===== src/rtl/puf_race_ctrl.sv =====
// Arbiter-PUF controller: launch a challenge REPS times and return the majority vote plus ones count.
// Latency REPS*(SETTLE+CAPTURE+RECOVER) from accept to resp_valid; holds the response until resp_ready, one challenge in flight.
module puf_race_ctrl #(
  parameter int CW      = 16,
  parameter int SETTLE  = 4,
  parameter int CAPTURE = 4,
  parameter int RECOVER = 4,
  parameter int REPS    = 5,
  parameter int RW      = 8
) (
  input  logic          clk,
  input  logic          rst,
  input  logic [CW-1:0] chal_in,
  input  logic          chal_valid,
  output logic          chal_ready,
  output logic [CW-1:0] c_out,
  output logic          launch,
  input  logic          arb_in,
  output logic          resp_out,
  output logic [RW-1:0] resp_ones,
  output logic          resp_valid,
  input  logic          resp_ready
);

  localparam int PMAX12 = (SETTLE > CAPTURE) ? SETTLE : CAPTURE;
  localparam int PMAX   = (PMAX12 > RECOVER) ? PMAX12 : RECOVER;
  localparam int PW     = (PMAX > 1) ? $clog2(PMAX) : 1;

  typedef enum logic [2:0] {
    StIdle,
    StSettle,
    StFire,
    StRecover,
    StDone
  } stateT;

  stateT         state;
  stateT         stateNext;
  logic [PW-1:0] phaseCnt;
  logic [7:0]    repCnt;
  logic [RW-1:0] onesCnt;
  logic          arbMeta;
  logic          arbSync;
  logic          phaseEnd;
  logic          lastRep;
  logic [RW:0]   twiceOnes;

  assign chal_ready = (state == StIdle) && !rst;
  assign resp_valid = (state == StDone);
  assign lastRep    = (int'(repCnt) + 1) >= REPS;
  assign twiceOnes  = {onesCnt, 1'b0};

  always_comb begin
    stateNext = state;
    phaseEnd  = 1'b0;
    case (state)
      StIdle: begin
        if (chal_valid) stateNext = StSettle;
      end
      StSettle: begin
        phaseEnd = (phaseCnt == PW'(SETTLE - 1));
        if (phaseEnd) stateNext = StFire;
      end
      StFire: begin
        phaseEnd = (phaseCnt == PW'(CAPTURE - 1));
        if (phaseEnd) stateNext = StRecover;
      end
      StRecover: begin
        phaseEnd = (phaseCnt == PW'(RECOVER - 1));
        if (phaseEnd) stateNext = lastRep ? StDone : StSettle;
      end
      StDone: begin
        if (resp_ready) stateNext = StIdle;
      end
      default: stateNext = StIdle;
    endcase
  end

  always_ff @(posedge clk) begin
    if (rst) begin
      state     <= StIdle;
      phaseCnt  <= '0;
      repCnt    <= '0;
      onesCnt   <= '0;
      arbMeta   <= 1'b0;
      arbSync   <= 1'b0;
      c_out     <= '0;
      launch    <= 1'b0;
      resp_out  <= 1'b0;
      resp_ones <= '0;
    end else begin
      state   <= stateNext;
      arbMeta <= arb_in;
      arbSync <= arbMeta;
      // launch is registered, so it tracks the state being entered
      launch  <= (stateNext == StFire);
      phaseCnt <= (stateNext != state) ? '0 : phaseCnt + PW'(1);

      if (state == StIdle && chal_valid) begin
        c_out   <= chal_in;
        repCnt  <= '0;
        onesCnt <= '0;
      end

      // the arbiter is only trusted at the end of the capture window
      if (state == StFire && phaseEnd && arbSync && onesCnt != '1)
        onesCnt <= onesCnt + RW'(1);

      if (state == StRecover && phaseEnd) begin
        if (lastRep) begin
          resp_ones <= onesCnt;
          resp_out  <= twiceOnes > (RW + 1)'(REPS);
        end else begin
          repCnt <= repCnt + 8'd1;
        end
      end
    end
  end

endmodule

===== config.mk =====
export PLATFORM = ihp-sg13g2
export DESIGN_NAME = puf_race_ctrl
export DESIGN_NICKNAME = d
export VERILOG_FILES = /design/src/rtl/puf_race_ctrl.sv
export SDC_FILE = /design/constraint.sdc
export NUM_CORES = 1
export LEC_CHECK = 0
export ABC_AREA = 0
export BUFFER_PORTS_ARGS = -buffer_cell sg13g2_buf_1
export CAP_MARGIN = 10
export CORE_UTILIZATION = 50
export CTS_CLUSTER_DIAMETER = 40
export CTS_CLUSTER_SIZE = 8
export DETAILED_ROUTE_END_ITERATION = 8
export PLACE_DENSITY = 0.75
export SETUP_SLACK_MARGIN = 0.05
export SLEW_MARGIN = 20
export SYNTH_ARGS = -nofsm -noshare
export SYNTH_HDL_FRONTEND = slang
export SYNTH_SLANG_ARGS = --single-unit

===== constraint.sdc =====
create_clock -name clk -period 1.6 [get_ports clk]
set_clock_uncertainty 0.2 [all_clocks]
set_input_delay 0.16 -clock clk [delete_from_list [all_inputs] [get_ports clk]]
set_output_delay 0.16 -clock clk [all_outputs]
set_load 0.01 [all_outputs]

==> summary.md <==
| Metric | Value |
|---|---|
| DRT iter0 DRCs | `100` |
| GRT overflow | `0` |
| Synth warn | `1` |
| Tot Pwr | `2.35 mW` |
| Avg Vias per Cell | `5.10` |
| Clock buffer count from CTS | `9` |
| Drc violations | `0` |
| Final WL | `7210 um` |
| Ant diodes | `0` |
| Status | `complete, no violations` |
| Required @ worst endpoint | `1500 ps` |
| WP data arrival | `1370 ps` |
| Yosys reg bits | `49` |
| Antenna violations before repair | `0` |
| Metal3 routed WL | `2840 um` |
| Final Setup Violations | `0` |
| Crit share post-route | `91.6%` |
| Max-fanout violation count | `0` |
| Gate Count Post-Synth | `234` |
| Ys flop type | `dfrbpq_1` |
| Via count | `1,876` |
| Metal2 WL | `4250 um` |
| GPL Wtd Cong | `0.494` |
| DRT Pass-1 Iters | `4` |
| Cell with the most instances after synthesis | `dfrbpq_1` |
| Synth area leader | `dfrbpq_1` |
| Peak VDD IR | `0.00362 V` |
| Worst-path clk slew | `50 ps` |
| Pins Over Slew Limit | `0` |
| Worst-margin pin slew | `253 ps` |
| Total Routing Usage GR | `6.79%` |
| LEAKAGE | `183 nW` |
| Synthesized area | `0.00411 mm2` |
| Final hold violations | `0` |
| H-Tree Depth | `3` |
| Share of layout cells above drive strength 1 | `3.80%` |
| Clock Latency Late Sink | `230 ps` |
| Die height | `126 um` |
| Top cell type's share of synthesized area | `58.4%` |
| Highest Signal Layer | `Metal4` |
| IO Count | `49` |
| Sequential area share after synthesis | `58.4%` |
| First-pass GRT wire length | `12,000 um` |
| Setup TNS Final | `0 ps` |
| Synth area leaders | `dfrbpq_1 (58%), nand2_1 (7.4%), a21oi_1 (6.8%), and2_1 (3.8%), mux2_1 (2.6%)` |
| RSZ-0062 raised after global routing | `yes` |
| Initial core utilization | `52.4%` |
| FMAX | `0.682 GHz` |
| Core Region | `0.00785 mm2` |
| Die area | `0.0158 mm2` |
| Commonest cells in the netlist | `dfrbpq_1 (49), nand2_1 (42), a21oi_1 (31), and2_1 (17), nor2_1 (11)` |
| Largest net degree at the start of global routing | `9` |
| Vias in the first global route | `1,962` |
| Root Buffer | `buf_4` |
| Cell area power density | `444 mW/mm2` |
| Crit. End Element | `register` |
| Area grow syn2layout | `28.9%` |
| Avg Cell Area, Syn | `17.6 um2` |
| Distinct cells, synth | `28` |
| Die Wd | `126 um` |
| IO Port Bufs | `48` |
| Slew margin rel. | `89.9%` |
| Min Clock Period, post-route | `1470 ps` |
| Maximum fanout along the worst path | `8` |
| Post-DP HPWL | `5380 um` |
| Antenna Violating Nets Remaining | `0` |
| Hold/Removal Path Class | `reg -> reg` |
| TAP cells | `0` |
| Clock sink count | `49` |
| Metal4 routed WL | `117 um` |
| CP Launch Type | `register` |
| Max Buffers Root-to-Sink | `2` |
| Layout Nets | `384` |
| Crit Path Category | `reg -> reg` |
| CTS tree | `done` |
| Number of max-cap violations | `0` |
| Wire length per cell | `19.6 um` |
| Final hold slack | `71.9 ps` |
| Site Rows | `23` |
==> sequential cells by signal, indices dropped and copies added, names as in the netlist <==
register / cells
arbMeta: 1
arbSync: 1
c_out: 16
launch: 1
onesCnt: 8
phaseCnt: 2
repCnt: 8
resp_ones: 8
resp_out: 1
state: 3
==> metrics by stage <==
step | utilization, % | setup slack (ps) | cell area (um2) | instances
after detailed placement | 61.1 | 132 | 4790 | 331
after floorplan | - | 255 | 4460 | 282
after global routing | 67.5 | 45.9 | 5300 | 368
after CTS | 67.4 | 119 | 5290 | 367
after global placement | 61.1 | 195 | 4790 | 331
final | 67.5 | 134 | 5300 | 368
==> final timing paths <==
kind,slack [ps],to,depth (start not counted),startpoint
max,130,onesCnt[2],5,state[1]
min,70,arbSync,1,arbMeta
max reg2reg,130,onesCnt[2],5,state[1]
min reg2reg,70,arbSync,1,arbMeta
==> cells in the final DEF (no fill, tap or decap) <==
cell           synthesis  final
buf_1                  8     61
dfrbpq_1              49     49
tiehi                  1     49
nand2_1               42     42
a21oi_1               31     31
dlygate4sd3_1          0     20
and2_1                17     17
inv_1                  9     16
nor2_1                11     11
buf_4                  1     10
nor2b_1                8      8
o21ai_1                6      6
mux2_1                 6      6
nand4_1                5      5
nor4_1                 4      4
nor3_1                 4      4
nand3_1                4      4
nand2b_1               4      4
and4_1                 3      3
xnor2_1                3      3
or2_1                  3      3
and3_1                 3      2
nand3b_1               2      2
mux2_2                 2      2
a21o_1                 2      2
and3_2                 0      1
a221oi_1               1      1
a22oi_1                1      1
buf_2                  3      1
==> area by class of cell <==
type / instances / area, um2
inverters: 9 / 49.0
flip-flops and latches: 49 / 2400
tie cells: 49 / 356
clock inverters: 7 / 38.1
repair buffers: 83 / 793
multi-input cells: 162 / 1530
clock buffers: 9 / 131
fillers: 397 / 2550
==> power by group <==
group	switching (mW)	internal [mW]	total, mW
clock	0.269	0.220	0.489
sequential	0.0145	1.69	1.71
combinational	0.0827	0.0734	0.156
total	0.366	1.99	2.35
==> layer usage <==
metal	global-route usage, %	vias to the layer above
Metal5	0	-
Metal4	0.0604	0
Metal3	9.70	31
Metal2	18.6	813
Metal1	-	1032
==> worst max-delay path, cell delays in order, from the launching register on <==
cell,delay (ps)
dfrbpq_1,240
nor2b_1,190
and4_1,280
and3_2,240
nand4_1,130
o21ai_1,60
==> what timing repair did <==
item                                    in CTS  in global routing
gates resized for setup                      0                  1
hold endpoints to repair                    18                  0
hold buffers                                20                  0
endpoints found under the setup margin       0                  5
setup buffers                                0                  1
==> cell families (layout without fill, tap and decap cells) <==
| logic type | after synthesis | in the layout | share of synthesized area, % |
|---|---|---|---|
| buffers and inverters | 22 | 108 | 4.19 |
| and+or+nand+nor | 110 | 110 | 23.2 |
| DFF | 49 | 49 | 58.4 |
| AOI/OAI and AO/OA | 41 | 41 | 9.40 |
| muxes | 8 | 8 | 3.62 |
| xor gates and xnor gates | 3 | 3 | 1.06 |
| other | 1 | 49 | 0.177 |
Note: power is estimated with default switching activity, not from simulation.
